[src/rtl/sync_filter_signals.sv]
`default_nettype none
// ============================================================================
// Module      : sync_filter_signals
// Description : Multi-channel input conditioner for the video inputs.
//               Each asynchronous bit passes through a SYNC_STAGES-deep
//               synchronizer, a persistence-counter glitch filter and an
//               edge detector producing registered rise/fall strobes.
//               Optional feature macro: SYNC_GLITCH_COUNT_EN adds a
//               saturating 16-bit count of cycles with rejected glitches
//               (ports glitch_clr / glitch_count).
// Revision    : 1.0 - initial release
// ============================================================================
module sync_filter_signals #(
  parameter int               WIDTH         = 4,
  parameter int               SYNC_STAGES   = 2,
  parameter int               FILTER_CYCLES = 3,
  parameter logic [WIDTH-1:0] RESET_VALUE   = '0
) (
  input  logic             clk,
  input  logic             reset_n,
  input  logic [WIDTH-1:0] async_in,
  output logic [WIDTH-1:0] sync_out,
  output logic [WIDTH-1:0] filt_out,
  output logic [WIDTH-1:0] rise_pulse,
  output logic [WIDTH-1:0] fall_pulse
`ifdef SYNC_GLITCH_COUNT_EN
  ,
  input  logic             glitch_clr,
  output logic [15:0]      glitch_count
`endif
);

  localparam int CW = $clog2(FILTER_CYCLES + 1);
  localparam logic [CW-1:0] C_LAST = CW'(FILTER_CYCLES - 1);

  logic [WIDTH-1:0] r_sync [SYNC_STAGES];

`ifdef SYNC_GLITCH_COUNT_EN
  logic [WIDTH-1:0] w_reject;
  logic [15:0]      r_glitch_count;
`endif

  // Synchronizer shift register: stage 0 samples the asynchronous pins
  always_ff @(posedge clk or negedge reset_n) begin
    if (!reset_n) begin
      for (int s = 0; s < SYNC_STAGES; s++) r_sync[s] <= RESET_VALUE;
    end else begin
      r_sync[0] <= async_in;
      for (int s = 1; s < SYNC_STAGES; s++) r_sync[s] <= r_sync[s-1];
    end
  end

  assign sync_out = r_sync[SYNC_STAGES-1];

  generate
    for (genvar i = 0; i < WIDTH; i++) begin : g_ch
      logic [CW-1:0] r_cnt;
      logic          r_filt;
      logic          r_rise;
      logic          r_fall;

      // Persistence filter: accept a new level only after FILTER_CYCLES
      // consecutive disagreeing samples; strobe the direction on acceptance
      always_ff @(posedge clk or negedge reset_n) begin
        if (!reset_n) begin
          r_cnt  <= '0;
          r_filt <= RESET_VALUE[i];
          r_rise <= 1'b0;
          r_fall <= 1'b0;
        end else begin
          r_rise <= 1'b0;
          r_fall <= 1'b0;
          if (sync_out[i] == r_filt) begin
            r_cnt <= '0;
          end else if (r_cnt == C_LAST) begin
            r_cnt  <= '0;
            r_filt <= sync_out[i];
            r_rise <= sync_out[i];
            r_fall <= ~sync_out[i];
          end else begin
            r_cnt <= r_cnt + 1'b1;
          end
        end
      end

      assign filt_out[i]   = r_filt;
      assign rise_pulse[i] = r_rise;
      assign fall_pulse[i] = r_fall;

`ifdef SYNC_GLITCH_COUNT_EN
      // A glitch is rejected when a running count collapses back to agreement
      assign w_reject[i] = (r_cnt != '0) && (sync_out[i] == r_filt);
`endif
    end
  endgenerate

`ifdef SYNC_GLITCH_COUNT_EN
  // Saturating count of cycles containing at least one rejected glitch
  always_ff @(posedge clk or negedge reset_n) begin
    if (!reset_n) begin
      r_glitch_count <= '0;
    end else if (glitch_clr) begin
      r_glitch_count <= '0;
    end else if ((|w_reject) && (r_glitch_count != 16'hFFFF)) begin
      r_glitch_count <= r_glitch_count + 16'd1;
    end
  end

  assign glitch_count = r_glitch_count;
`endif

endmodule
`default_nettype wire

[config.mk]
export PLATFORM = ihp-sg13g2
export DESIGN_NAME = sync_filter_signals
export DESIGN_NICKNAME = d
export VERILOG_FILES = /design/src/rtl/sync_filter_signals.sv
export SDC_FILE = /design/constraint.sdc
export NUM_CORES = 1
export LEC_CHECK = 0
export ABC_AREA = 1
export BUFFER_PORTS_ARGS = -buffer_cell sg13g2_buf_2
export CAP_MARGIN = 20
export CORE_MARGIN = 20
export CORE_UTILIZATION = 50
export DETAILED_ROUTE_END_ITERATION = 6
export GPL_TIMING_DRIVEN = 0
export PLACE_DENSITY = 0.75
export SYNTH_ARGS = -nofsm -noshare
export SYNTH_HDL_FRONTEND = slang
export SYNTH_SLANG_ARGS = --single-unit
[constraint.sdc]
create_clock -name clk -period 0.8 [get_ports clk]
set_clock_uncertainty 0.05 [all_clocks]
set_input_delay 0.08 -clock clk [delete_from_list [all_inputs] [get_ports clk]]
set_output_delay 0.08 -clock clk [all_outputs]
set_load 0.005 [all_outputs]
==> results of run 1 <==
-- routing by layer --
layer	up-vias	wire [um]	track usage, %
Metal4	0	15	0
Metal3	6	1114	5.987
Metal5	-	0	0
Metal2	276	1517	10.56
Metal1	384	-	-
-- kinds of logic (layout without fill, tap and decap cells) --
group         count (synthesis)  in the layout  synth area share [%]
buf+inv                      28             63                 9.929
simple gates                 40             40                 20.21
flops                        28             28                 67.02
xor+xnor                      4              4                 2.837
-- final cells by class --
cell class	instances	area (um2)
fillers	204	1435
plain buffers	16	116.1
clock buffers	5	45.36
flip-flops and latches	28	1384
inverters	12	87.09
repair buffers	30	292.1
multi-input cells	44	471.7
-- what timing repair did --
item / 4_1_cts / 5_1_grt
hold buffers: 4 / 0
resized for setup: 0 / 7
endpoints found under the setup margin: 0 / 7
endpoints found under the hold margin: 4 / 0
-- power by group through the flow --
stage | combinational (W) | clock, W | sequential [W]
after CTS | 0.000693 | 0.000409 | 0.00248
after floorplan | 0.000475 | 0 | 0.00249
final | 0.000675 | 0.000385 | 0.00250
after global routing | 0.000774 | 0.000463 | 0.00253
after detailed placement | 0.000673 | 0 | 0.00253
after global placement | 0.000634 | 0 | 0.00251
-- through the flow --
stage	hold WS [ns]	utilization, %	total power [W]
after floorplan	0.06223	-	0.002961
after global placement	0.1208	58.38	0.003141
after detailed placement	0.1217	59.33	0.003200
after CTS	0.1416	62.22	0.003584
after global routing	0.1507	62.55	0.003765
final	0.1458	62.55	0.003561
-- sequential cells by signal, summed over array words and instances, names as in the netlist --
| signal | flops |
|---|---|
| g_ch.r_fall | 4 |
| r_sync | 4 |
| g_ch.r_rise | 4 |
| sync_out | 4 |
| g_ch.r_filt | 4 |
| g_ch.r_cnt | 8 |
-- cells in the final DEF, fill, tap and decap left out --
cell type,count
sg13g2_buf_2,26
sg13g2_buf_1,21
sg13g2_dfrbpq_1,21
sg13g2_nor2_1,8
sg13g2_nor2b_1,8
sg13g2_inv_1,8
sg13g2_nand2_2,8
sg13g2_nor3_2,8
sg13g2_dfrbpq_2,7
sg13g2_xnor2_1,4
sg13g2_inv_4,4
sg13g2_nand2_1,4
sg13g2_nand3_1,4
sg13g2_dlygate4sd3_1,4
-- worst min path at each step --
stage | cells past startpoint | slack [ns] | from | end
final | 0 | 0.15 | r_sync[6] | sync_out[2]
after floorplan | 0 | 0.06 | async_in[0] | r_sync[4]
after CTS | 0 | 0.14 | r_sync[6] | sync_out[2]
after global routing | 0 | 0.15 | r_sync[6] | sync_out[2]
after detailed placement | 1 | 0.12 | async_in[3] | r_sync[7]
after global placement | 1 | 0.12 | async_in[3] | r_sync[7]
==> impl_metrics.prom, run 1 <==
# TYPE chip_impl_metric gauge
chip_impl_metric{name="floorplan.die.height",unit="um"} 104.0
chip_impl_metric{name="pre_cts_ws",unit="ns"} 0.1089
chip_impl_metric{name="vias_per_cell",unit=""} 4.933
chip_impl_metric{name="worstPathRequired",unit="ns"} 0.67
chip_impl_metric{name="first_global_vias",unit=""} 713
chip_impl_info{name="netlist_top_cells_count",value="sg13g2_dfrbpq_1 (28), sg13g2_buf_1 (16)"} 1
chip_impl_metric{name="syn_area_per_cell",unit="um2"} 20.47
chip_impl_metric{name="setup-tns-final",unit="ns"} 0
chip_impl_metric{name="cellPowerDensity",unit="nW/um2"} 1486
chip_impl_metric{name="synth_top_cell_area_share",unit="%"} 67.02
chip_impl_metric{name="drt-pass1-iter-count",unit=""} 4
chip_impl_metric{name="final-max-slew-violation-count",unit=""} 0
chip_impl_metric{name="path_depth",unit=""} 2
chip_impl_metric{name="cts_inserted_buffers",unit=""} 5
chip_impl_metric{name="buffer_depth_of_the_longest_clock_path",unit=""} 2
chip_impl_info{name="yosysTopAreaCell",value="sg13g2_dfrbpq_1"} 1
chip_impl_info{name="critical-path-top-delay-family",value="flip-flops"} 1
chip_impl_metric{name="max_slew_margin",unit="%"} 90.91
chip_impl_info{name="timing.critical_path.slowest_stage_cell",value="sg13g2_dfrbpq_1"} 1
chip_impl_metric{name="clk_transition_reported_paths",unit="ns"} 0.07
chip_impl_metric{name="arrival",unit="ns"} 0.60
chip_impl_metric{name="routed_wirelength",unit="um"} 2647
chip_impl_metric{name="timing.final.crit_period",unit="ns"} 0.7330
chip_impl_metric{name="timing.final.crit_share",unit="%"} 91.63
chip_impl_metric{name="area_growth_syn_to_layout",unit="%"} 17.11
chip_impl_info{name="crit_path_end",value="sync_out[0]"} 1
chip_impl_metric{name="share_of_total_power_in_the_clock_network",unit="%"} 10.8
chip_impl_metric{name="worst_ir_drop_vdd",unit="uV"} 9715
chip_impl_metric{name="fp.dieW",unit="um"} 104.0
chip_impl_info{name="setup.worst_path.end_class",value="output port"} 1
chip_impl_metric{name="total_count_of_hold_check_failures_in_the_final_report",unit=""} 0
chip_impl_metric{name="placement.cell_area",unit="um2"} 2273
chip_impl_metric{name="dp_hpwl",unit="um"} 2078
chip_impl_metric{name="final_cell_count_no_fill",unit=""} 135
chip_impl_metric{name="gp_congestion",unit=""} 0.5062
chip_impl_metric{name="postSynthNetCount",unit=""} 106
chip_impl_metric{name="via_count",unit=""} 666
chip_impl_metric{name="p_int",unit="W"} 0.002806
chip_impl_metric{name="initial_utilization",unit="%"} 53.41
chip_impl_info{name="tritoncts_clock_tree",value="built"} 1
chip_impl_metric{name="remaining_drc_errors",unit=""} 0
chip_impl_metric{name="num_io_pins",unit=""} 22
chip_impl_metric{name="rrSetupSlack",unit="ns"} 0.21
chip_impl_metric{name="yosys_warnings",unit=""} 1
chip_impl_metric{name="seq_area_frac_synth",unit="%"} 67.02
chip_impl_info{name="class_of_the_tightest_hold_or_removal_check",value="register to register"} 1
chip_impl_metric{name="cts.sinks",unit=""} 28
chip_impl_metric{name="setup_viol_count_final",unit=""} 0
chip_impl_metric{name="critical_path_buf_inv_count",unit=""} 2
chip_impl_info{name="timing_worst_setup_path_type",value="register to output port"} 1
chip_impl_metric{name="total_switching_power",unit="W"} 0.0007547
chip_impl_metric{name="cts_setup_buffers",unit=""} 0
chip_impl_metric{name="tap_cells",unit=""} 0
chip_impl_metric{name="power_frac_comb",unit="%"} 19.0
chip_impl_metric{name="fanout_violations",unit=""} 0
chip_impl_metric{name="nets",unit=""} 143
chip_impl_info{name="critical_path.cell_chain",value="buf_1, buf_2"} 1
chip_impl_metric{name="insertion_delay",unit="ns"} 0.20
chip_impl_metric{name="post_place_cells",unit=""} 126
chip_impl_metric{name="worstMarginPinSlew",unit="ns"} 0.2278
chip_impl_info{name="rsz0062_at_grt",value="yes"} 1
chip_impl_metric{name="layout_cell_share_with_drive_strength_beyond_1",unit="%"} 39.26
chip_impl_metric{name="antenna_cells",unit=""} 0
chip_impl_metric{name="cp_slowest_stage_delay",unit="ns"} 0.24
chip_impl_metric{name="grt_overflow_total",unit=""} 0
chip_impl_info{name="critPathLaunchType",value="register"} 1
chip_impl_info{name="clock-root-buffer",value="sg13g2_buf_2"} 1
chip_impl_info{name="critical_path.startpoint",value="sync_out[0]"} 1
chip_impl_metric{name="design.core.area",unit="um2"} 3832
chip_impl_info{name="worst_r2r_startpoint",value="g_ch[1].r_cnt[0]"} 1
chip_impl_info{name="outcome",value="completed"} 1
chip_impl_metric{name="gr-usage-all-layers",unit="%"} 3.983
chip_impl_metric{name="power.static_leakage",unit="nW"} 101.4
chip_impl_metric{name="layout.cell_area.non_filler",unit="um2"} 2397
chip_impl_metric{name="yosys.cell_types.count",unit=""} 11
chip_impl_info{name="synth_area_leaders",value="sg13g2_dfrbpq_1 (67%), sg13g2_nor3_2 (6.4%), sg13g2_buf_1 (5.7%), sg13g2_nand2_2 (4.3%), sg13g2_nor2b_1 (3.5%)"} 1
chip_impl_metric{name="placement.io_buffers",unit=""} 21
chip_impl_metric{name="row_cnt",unit=""} 16
chip_impl_metric{name="cp_max_fo",unit=""} 5
chip_impl_metric{name="grt_antenna_before_repair",unit=""} 0
chip_impl_metric{name="pwr-share-seq",unit="%"} 70.2
chip_impl_metric{name="grt_first_pass_wirelength",unit="um"} 4406
chip_impl_metric{name="avgRoutedWirePerCell",unit="um"} 19.61
chip_impl_info{name="post-synth-top-count-cell",value="sg13g2_dfrbpq_1"} 1
chip_impl_metric{name="fin_ws",unit="ns"} 0.06696
chip_impl_metric{name="worst_reg_to_reg_path_cell_count",unit=""} 3
chip_impl_metric{name="achievable-frequency",unit="GHz"} 1.364
chip_impl_metric{name="synth_cells",unit=""} 100
chip_impl_metric{name="cts.htree.levels",unit=""} 2
chip_impl_metric{name="die_area",unit="um2"} 10810
chip_impl_info{name="rr_endpoint",value="g_ch[1].r_cnt[1]"} 1
chip_impl_metric{name="antenna_left",unit=""} 0
chip_impl_metric{name="grt_max_degree",unit=""} 9
chip_impl_metric{name="synthesis.area",unit="um2"} 2047
chip_impl_metric{name="drv_cap",unit=""} 0
chip_impl_metric{name="detailedRoute.firstIterationViolations",unit=""} 51
chip_impl_metric{name="synth-seq-cells",unit=""} 28
chip_impl_info{name="synth_ff_type",value="sg13g2_dfrbpq_1"} 1
chip_impl_metric{name="sw_frac_of_total",unit="%"} 21.20
Note: power is estimated with default switching activity, not from simulation.
==> run 2: changes to the inputs <==
--- a/config.mk
+++ b/config.mk
@@ -9,10 +9,9 @@
 export BUFFER_PORTS_ARGS = -buffer_cell sg13g2_buf_2
 export CAP_MARGIN = 20
 export CORE_MARGIN = 20
-export CORE_UTILIZATION = 50
+export CORE_UTILIZATION = 53
 export DETAILED_ROUTE_END_ITERATION = 6
-export GPL_TIMING_DRIVEN = 0
-export PLACE_DENSITY = 0.75
+export PLACE_DENSITY = 0.79
 export SYNTH_ARGS = -nofsm -noshare
 export SYNTH_HDL_FRONTEND = slang
 export SYNTH_SLANG_ARGS = --single-unit
==> run 2 against run 1 <==
  * Die area down 3.5%
  * Wire length down 1.3%
  * Final cell count fell by 11%
  * Via count is 8.3% lower
  * Sequential share of layout area rose by 1.6 points
  * Critical endpoint is now filt_out[1]
  * Critical path depth shrank 1
  * Sequential cell count stayed put
  * Final area is 3.6% lower
  * Power fell by 1.8%
  * Critical path type unchanged
  * Non-clock buffer count fell by 15
==> impl_metrics.prom, run 2 (same netlist as run 1, synthesis figures left out) <==
# TYPE chip_impl_metric gauge
chip_impl_info{name="outcome",value="completed"} 1
chip_impl_metric{name="dp_hpwl",unit="um"} 2082
chip_impl_metric{name="grt_first_pass_wirelength",unit="um"} 4204
chip_impl_metric{name="achievable-frequency",unit="GHz"} 1.409
chip_impl_metric{name="clk_transition_reported_paths",unit="ns"} 0.07
chip_impl_metric{name="grt_antenna_before_repair",unit=""} 0
chip_impl_metric{name="sw_frac_of_total",unit="%"} 21.19
chip_impl_metric{name="cts_setup_buffers",unit=""} 0
chip_impl_metric{name="worstPathRequired",unit="ns"} 0.67
chip_impl_metric{name="drv_cap",unit=""} 0
chip_impl_metric{name="timing.final.crit_period",unit="ns"} 0.7096
chip_impl_metric{name="fanout_violations",unit=""} 0
chip_impl_metric{name="num_io_pins",unit=""} 22
chip_impl_metric{name="fp.dieW",unit="um"} 102.1
chip_impl_metric{name="grt_overflow_total",unit=""} 0
chip_impl_metric{name="gp_congestion",unit=""} 0.4989
chip_impl_info{name="setup.worst_path.end_class",value="output port"} 1
chip_impl_metric{name="area.sequential",unit="um2"} 1372
chip_impl_metric{name="max_slew_margin",unit="%"} 94.96
chip_impl_metric{name="via_count",unit=""} 611
chip_impl_metric{name="pwr-share-seq",unit="%"} 71.4
chip_impl_info{name="clock-root-buffer",value="sg13g2_buf_2"} 1
chip_impl_metric{name="detailedRoute.firstIterationViolations",unit=""} 13
chip_impl_metric{name="worst_ir_drop_vdd",unit="uV"} 6866
chip_impl_metric{name="gr-usage-all-layers",unit="%"} 3.733
chip_impl_metric{name="floorplan.die.height",unit="um"} 102.1
chip_impl_metric{name="power_frac_comb",unit="%"} 18.0
chip_impl_metric{name="total_switching_power",unit="W"} 0.0007413
chip_impl_metric{name="holdWs",unit="ns"} 0.03249
chip_impl_info{name="timing_worst_setup_path_type",value="register to output port"} 1
chip_impl_metric{name="final-max-slew-violation-count",unit=""} 0
chip_impl_info{name="mostFrequentLayoutCell",value="sg13g2_dfrbpq_1"} 1
chip_impl_metric{name="worst_reg_to_reg_path_cell_count",unit=""} 2
chip_impl_metric{name="tap_cells",unit=""} 0
chip_impl_metric{name="power.static_leakage",unit="nW"} 89.07
chip_impl_metric{name="initial_utilization",unit="%"} 58.29
chip_impl_metric{name="layout_cell_share_with_drive_strength_beyond_1",unit="%"} 40.83
chip_impl_metric{name="cellPowerDensity",unit="nW/um2"} 1514
chip_impl_info{name="critical_path.cell_chain",value="buf_2"} 1
chip_impl_metric{name="vias_per_cell",unit=""} 5.092
chip_impl_info{name="largest_register",value="g_ch.r_cnt"} 1
chip_impl_metric{name="buffer_depth_of_the_longest_clock_path",unit=""} 2
chip_impl_info{name="critPathLaunchType",value="register"} 1
chip_impl_metric{name="antenna_left",unit=""} 0
chip_impl_metric{name="drt-pass1-iter-count",unit=""} 4
chip_impl_info{name="rr_endpoint",value="g_ch[3].r_cnt[0]"} 1
chip_impl_info{name="worst_r2r_startpoint",value="g_ch[3].r_filt"} 1
chip_impl_metric{name="multi_input_comb_area",unit="um2"} 471.7
chip_impl_metric{name="setup-tns-final",unit="ns"} 0
chip_impl_metric{name="routed_wirelength",unit="um"} 2612
chip_impl_info{name="final_cell_mix",value="sg13g2_dfrbpq_1 (28), sg13g2_buf_2 (27)"} 1
chip_impl_metric{name="cp_slowest_stage_delay",unit="ns"} 0.27
chip_impl_metric{name="setup_viol_count_final",unit=""} 0
chip_impl_info{name="tritoncts_clock_tree",value="built"} 1
chip_impl_metric{name="largest_register_ffs",unit=""} 8
chip_impl_metric{name="grt_max_degree",unit=""} 9
chip_impl_metric{name="insertion_delay",unit="ns"} 0.20
chip_impl_metric{name="cp_max_fo",unit=""} 5
chip_impl_info{name="critical-path-top-delay-family",value="flip-flops"} 1
chip_impl_metric{name="cts_inserted_buffers",unit=""} 5
chip_impl_info{name="rsz0062_at_grt",value="no"} 1
chip_impl_info{name="class_of_the_tightest_hold_or_removal_check",value="input port to asynchronous set/reset pin"} 1
chip_impl_metric{name="worstMarginPinSlew",unit="ns"} 0.1264
chip_impl_metric{name="area_growth_syn_to_layout",unit="%"} 12.85
chip_impl_metric{name="total_count_of_hold_check_failures_in_the_final_report",unit=""} 0
chip_impl_metric{name="cts.htree.levels",unit=""} 2
chip_impl_metric{name="placement.io_buffers",unit=""} 21
chip_impl_metric{name="critical_path_buf_inv_count",unit=""} 1
chip_impl_metric{name="die_area",unit="um2"} 10430
chip_impl_metric{name="row_cnt",unit=""} 15
chip_impl_metric{name="arrival",unit="ns"} 0.58
chip_impl_metric{name="cts.sinks",unit=""} 28
chip_impl_metric{name="antenna_cells",unit=""} 0
chip_impl_metric{name="share_of_total_power_in_the_clock_network",unit="%"} 10.7
chip_impl_metric{name="layout.filler_cells",unit=""} 171
chip_impl_metric{name="rrSetupSlack",unit="ns"} 0.17
chip_impl_metric{name="p_int",unit="W"} 0.002756
chip_impl_metric{name="finalPower",unit="W"} 0.003498
chip_impl_metric{name="remaining_drc_errors",unit=""} 0
chip_impl_metric{name="design.core.area",unit="um2"} 3511
chip_impl_info{name="timing.critical_path.slowest_stage_cell",value="sg13g2_dfrbpq_1"} 1
chip_impl_metric{name="nets",unit=""} 128
chip_impl_metric{name="timing.final.crit_share",unit="%"} 88.70
chip_impl_metric{name="first_global_vias",unit=""} 680
chip_impl_metric{name="avgRoutedWirePerCell",unit="um"} 21.77
## run 2: changes by cell type in the layout (fill, tap and decap cells not counted), sizes merged
| cell | before | now |
|---|---|---|
| buf | 47 | 32 |
## run 2: cell type report
type                            instances  share of cell area (%)
Sequential cell                        28                   59.39
Multi-Input combinational cell         44                   20.42
Timing Repair Buffer                   31                   14.45
Inverter                               12                   3.771
Clock buffer                            5                   1.964
## run 2: power groups by stage
stage	clock, W	sequential [W]	combinational (W)
3_3_place_gp	0	0.00252	0.000598
2_1_floorplan	0	0.00249	0.000475
6_report	0.000373	0.00250	0.000628
4_1_cts	0.000389	0.00250	0.000643
5_1_grt	0.000435	0.00252	0.000703
3_5_place_dp	0	0.00253	0.000632
## run 2: repair_timing
item,CTS,global route
endpoints found under the hold margin,4,0
hold buffers,4,0
resized for setup,0,0
## run 2: worst max path at each step
| stage | start | to | slack [ns] | cells after the start |
|---|---|---|---|---|
| global route | g_ch[3].r_filt | filt_out[3] | 0.04 | 1 |
| finish | g_ch[1].r_filt | filt_out[1] | 0.09 | 1 |
| detailed placement | g_ch[3].r_filt | g_ch[3].r_cnt[0] | 0.19 | 2 |
| global placement | reset_n | g_ch[1].r_cnt[0] | 0.22 | 3 |
| floorplan | g_ch[1].r_filt | g_ch[1].r_cnt[0] | 0.26 | 2 |
| CTS | sync_out[0] | sync_out[0] | 0.08 | 1 |
## run 2: per-stage QoR
stage	utilization [%]	instance area (um2)	instances	setup slack, ns
after floorplan	-	2047	100	0.2576
after global placement	62.64	2199	111	0.2199
after detailed placement	62.64	2199	111	0.1895
after CTS	65.79	2310	120	0.08473
after global routing	65.79	2310	120	0.03551
final	65.79	2310	120	0.09042
## run 2: metal layers
layer / wire length, um / track usage, %
Metal2: 1482 / 9.706
Metal3: 1129 / 5.746
Metal4: 0 / 0
Metal5: 0 / 0
==> run 3: changes to the inputs <==
==> config.mk (replaced) <==
export PLATFORM = ihp-sg13g2
export DESIGN_NAME = sync_filter_signals
export DESIGN_NICKNAME = d
export VERILOG_FILES = /design/src/rtl/sync_filter_signals.sv
export SDC_FILE = /design/constraint.sdc
export NUM_CORES = 1
export LEC_CHECK = 0
export BUFFER_PORTS_ARGS = -buffer_cell sg13g2_buf_2
export CAP_MARGIN = 20
export CORE_AREA = 20 20 83 86
export DETAILED_ROUTE_END_ITERATION = 6
export DIE_AREA = 0 0 103 106
export PLACE_DENSITY = 0.74
export SYNTH_ARGS = -nofsm -noshare
export SYNTH_HDL_FRONTEND = slang
export SYNTH_SLANG_ARGS = --single-unit
==> run 3 against run 2 <==
  * Clock-buffer cell count did not move
  * Final cell count is 15% lower
  * Non-clock buffer count decreased by 2
  * Wire length decreased by 18%
  * Largest power group unchanged
  * Sequential cell count unchanged
  * Critical path depth unchanged
  * Worst hold slack improved by 0.021 ns
  * Synthesized area decreased by 7.8%
==> impl_metrics.prom, run 3 <==
# TYPE chip_impl_metric gauge
chip_impl_metric{name="vias_per_cell",unit=""} 5.333
chip_impl_info{name="critPathLaunchType",value="register"} 1
chip_impl_metric{name="floorplan.die.height",unit="um"} 106
chip_impl_metric{name="synth_compound_gate_area_share",unit="%"} 0
chip_impl_metric{name="grt_max_degree",unit=""} 9
chip_impl_info{name="post-synth-top-count-cell",value="sg13g2_dfrbpq_1"} 1
chip_impl_metric{name="gr-usage-all-layers",unit="%"} 3.121
chip_impl_metric{name="max_slew_margin",unit="%"} 92.82
chip_impl_metric{name="antenna_left",unit=""} 0
chip_impl_metric{name="cts_inserted_buffers",unit=""} 5
chip_impl_metric{name="timing.final.crit_period",unit="ns"} 0.6754
chip_impl_metric{name="grt_first_pass_wirelength",unit="um"} 3600
chip_impl_metric{name="cts.htree.levels",unit=""} 2
chip_impl_metric{name="dp_hpwl",unit="um"} 1670
chip_impl_metric{name="synth-seq-cells",unit=""} 28
chip_impl_metric{name="yosys-mux-area-fraction",unit="%"} 3.846
chip_impl_metric{name="critical_path_buf_inv_count",unit=""} 1
chip_impl_info{name="tritoncts_clock_tree",value="built"} 1
chip_impl_metric{name="num_io_pins",unit=""} 22
chip_impl_info{name="netlist_top_cells_count",value="sg13g2_dfrbpq_1 (28), sg13g2_buf_1 (16), sg13g2_nor3_1 (16), sg13g2_inv_1 (12)"} 1
chip_impl_metric{name="die_area",unit="um2"} 10920
chip_impl_metric{name="drv_cap",unit=""} 0
chip_impl_metric{name="dr_wl_metal3",unit="um"} 1030
chip_impl_info{name="outcome",value="completed"} 1
chip_impl_metric{name="ctsResizeCount",unit=""} 0
chip_impl_metric{name="yosys_warnings",unit=""} 1
chip_impl_metric{name="synthesis.area",unit="um2"} 1887
chip_impl_metric{name="cp_max_fo",unit=""} 5
chip_impl_metric{name="antenna_cells",unit=""} 0
chip_impl_metric{name="final-max-slew-violation-count",unit=""} 0
chip_impl_info{name="class_of_the_tightest_hold_or_removal_check",value="input port to asynchronous set/reset pin"} 1
chip_impl_metric{name="cts.sinks",unit=""} 28
chip_impl_metric{name="postSynthNetCount",unit=""} 90
chip_impl_metric{name="fin_ws",unit="ns"} 0.1246
chip_impl_metric{name="buffer_depth_of_the_longest_clock_path",unit=""} 2
chip_impl_metric{name="row_cnt",unit=""} 16
chip_impl_info{name="timing.critical_path.slowest_stage_cell",value="sg13g2_dfrbpq_1"} 1
chip_impl_metric{name="avgRoutedWirePerCell",unit="um"} 20.91
chip_impl_metric{name="timing.final.crit_share",unit="%"} 84.42
chip_impl_info{name="synth_ff_type",value="sg13g2_dfrbpq_1"} 1
chip_impl_metric{name="grt_antenna_before_repair",unit=""} 0
chip_impl_metric{name="detailedRoute.firstIterationViolations",unit=""} 30
chip_impl_info{name="rsz0062_at_grt",value="no"} 1
chip_impl_metric{name="design.core.area",unit="um2"} 3774
chip_impl_metric{name="synth_top_cell_area_share",unit="%"} 72.69
chip_impl_metric{name="metal2_length",unit="um"} 1102
chip_impl_metric{name="routed_wirelength",unit="um"} 2133
chip_impl_metric{name="route.metal4.wl",unit="um"} 0
chip_impl_metric{name="layout_cell_share_with_drive_strength_beyond_1",unit="%"} 30.39
chip_impl_metric{name="seq_area_frac_synth",unit="%"} 72.69
chip_impl_metric{name="clk_transition_reported_paths",unit="ns"} 0.07
chip_impl_metric{name="syn_area_per_cell",unit="um2"} 22.46
chip_impl_metric{name="final_core_utilization",unit="%"} 55.72
chip_impl_metric{name="first_global_vias",unit=""} 601
chip_impl_metric{name="achievable-frequency",unit="GHz"} 1.481
chip_impl_info{name="clock-root-buffer",value="sg13g2_buf_2"} 1
chip_impl_metric{name="initial_utilization",unit="%"} 50.00
chip_impl_metric{name="xor_xnor_share_of_the_synthesized_area",unit="%"} 3.077
chip_impl_info{name="dominant_combinational_cell_family_by_area_after_synthesis",value="simple AND/OR/NAND/NOR gates"} 1
chip_impl_metric{name="power.static_leakage",unit="nW"} 117.7
chip_impl_metric{name="fanout_violations",unit=""} 0
chip_impl_info{name="mostFrequentLayoutCell",value="sg13g2_dfrbpq_1"} 1
chip_impl_metric{name="remaining_drc_errors",unit=""} 0
chip_impl_info{name="yosysTopAreaCell",value="sg13g2_dfrbpq_1"} 1
chip_impl_metric{name="worst_ir_drop_vdd",unit="uV"} 5996
chip_impl_metric{name="yosys.cell_types.count",unit=""} 7
chip_impl_metric{name="synth_cells",unit=""} 84
chip_impl_info{name="synth_area_leaders",value="sg13g2_dfrbpq_1 (73%), sg13g2_nor3_1 (7.7%), sg13g2_buf_1 (6.2%), sg13g2_mux2_1 (3.8%), sg13g2_inv_1 (3.5%)"} 1
chip_impl_metric{name="largest_register_ffs",unit=""} 8
chip_impl_metric{name="nets",unit=""} 110
chip_impl_info{name="critical-path-top-delay-family",value="flip-flops"} 1
chip_impl_metric{name="gp_congestion",unit=""} 0.4900
chip_impl_info{name="largest_register",value="g_ch.r_cnt"} 1
chip_impl_metric{name="insertion_delay",unit="ns"} 0.19
chip_impl_metric{name="synth-simple-area-share",unit="%"} 10.77
chip_impl_metric{name="arrival",unit="ns"} 0.55
chip_impl_metric{name="cp_slowest_stage_delay",unit="ns"} 0.25
chip_impl_metric{name="fp.dieW",unit="um"} 103
chip_impl_metric{name="cellPowerDensity",unit="nW/um2"} 1596
chip_impl_info{name="final_cell_mix",value="sg13g2_dfrbpq_1 (28), sg13g2_buf_2 (27), sg13g2_nor3_1 (16)"} 1
chip_impl_metric{name="setup_viol_count_final",unit=""} 0
chip_impl_metric{name="tap_cells",unit=""} 0
chip_impl_metric{name="worstMarginPinSlew",unit="ns"} 0.1801
chip_impl_metric{name="total_count_of_hold_check_failures_in_the_final_report",unit=""} 0
chip_impl_metric{name="area_growth_syn_to_layout",unit="%"} 11.44
chip_impl_info{name="critical_path.cell_chain",value="buf_2"} 1
chip_impl_metric{name="via_count",unit=""} 544
chip_impl_metric{name="worstPathRequired",unit="ns"} 0.67
chip_impl_metric{name="pre_cts_ws",unit="ns"} 0.1792
chip_impl_metric{name="drt-pass1-iter-count",unit=""} 2
chip_impl_metric{name="grt_overflow_total",unit=""} 0
chip_impl_info{name="timing_worst_setup_path_type",value="register to output port"} 1
chip_impl_metric{name="setup-tns-final",unit="ns"} 0
chip_impl_info{name="setup.worst_path.end_class",value="output port"} 1
chip_impl_metric{name="placement.io_buffers",unit=""} 21
[run 3: logic make-up (layout without fill, tap and decap cells)]
| logic type | Yosys count | count (layout) |
|---|---|---|
| DFF | 28 | 28 |
| buffers and inverters | 28 | 46 |
| and+or+nand+nor | 20 | 20 |
| xor gates and xnor gates | 4 | 4 |
| muxes | 4 | 4 |
[run 3: layout make-up]
cell class                 instances  area [um2]
sequential                        28        1372
clock buffer                       5       45.36
inverter                          12       65.32
multi-input combinational         28       333.9
fill                             190        1671
timing repair buffer              29       286.7
[run 3: metrics by stage]
step	hold WS (ns)	power, W	area (um2)	cells
2_1_floorplan	0.06223	0.002860	1887	84
3_3_place_gp	0.1218	0.002989	1992	93
3_5_place_dp	0.1211	0.003028	1992	93
4_1_cts	0.05126	0.003390	2103	102
5_1_grt	0.02912	0.003518	2103	102
6_report	0.05365	0.003357	2103	102
[run 3: path summary, 6_finish.rpt]
kind	from	endpoint	slack, ns	cells after the start
min in group clk	r_sync[5]	sync_out[1]	0.15	0
worst max-delay path	sync_out[3]	sync_out[3]	0.12	1
max in group asynchronous	reset_n	g_ch[0].r_rise	0.40	2
worst min register to register	r_sync[5]	sync_out[1]	0.15	0
worst max register to register	sync_out[3]	g_ch[3].r_cnt[1]	0.16	2
worst min-delay path	reset_n	r_sync[7]	0.05	1
[run 3: routing by layer]
metal	GRT usage [%]	vias to the layer above	part of all wire (%)
Metal2	7.448	236	52
Metal3	5.332	0	48
Metal4	0	0	0
Metal1	-	308	-
Metal5	0	-	0
[run 3: power by group]
group	switching (W)	internal (W)
Combinational	0.000190	0.000319
Clock	0.000244	0.000126
Sequential	0.000166	0.00231
Total	0.000600	0.00276
[run 3: what timing repair did]
item                                   CTS  global route
setup buffers                            0             0
hold buffers                             4             0
endpoints found under the hold margin    4             0
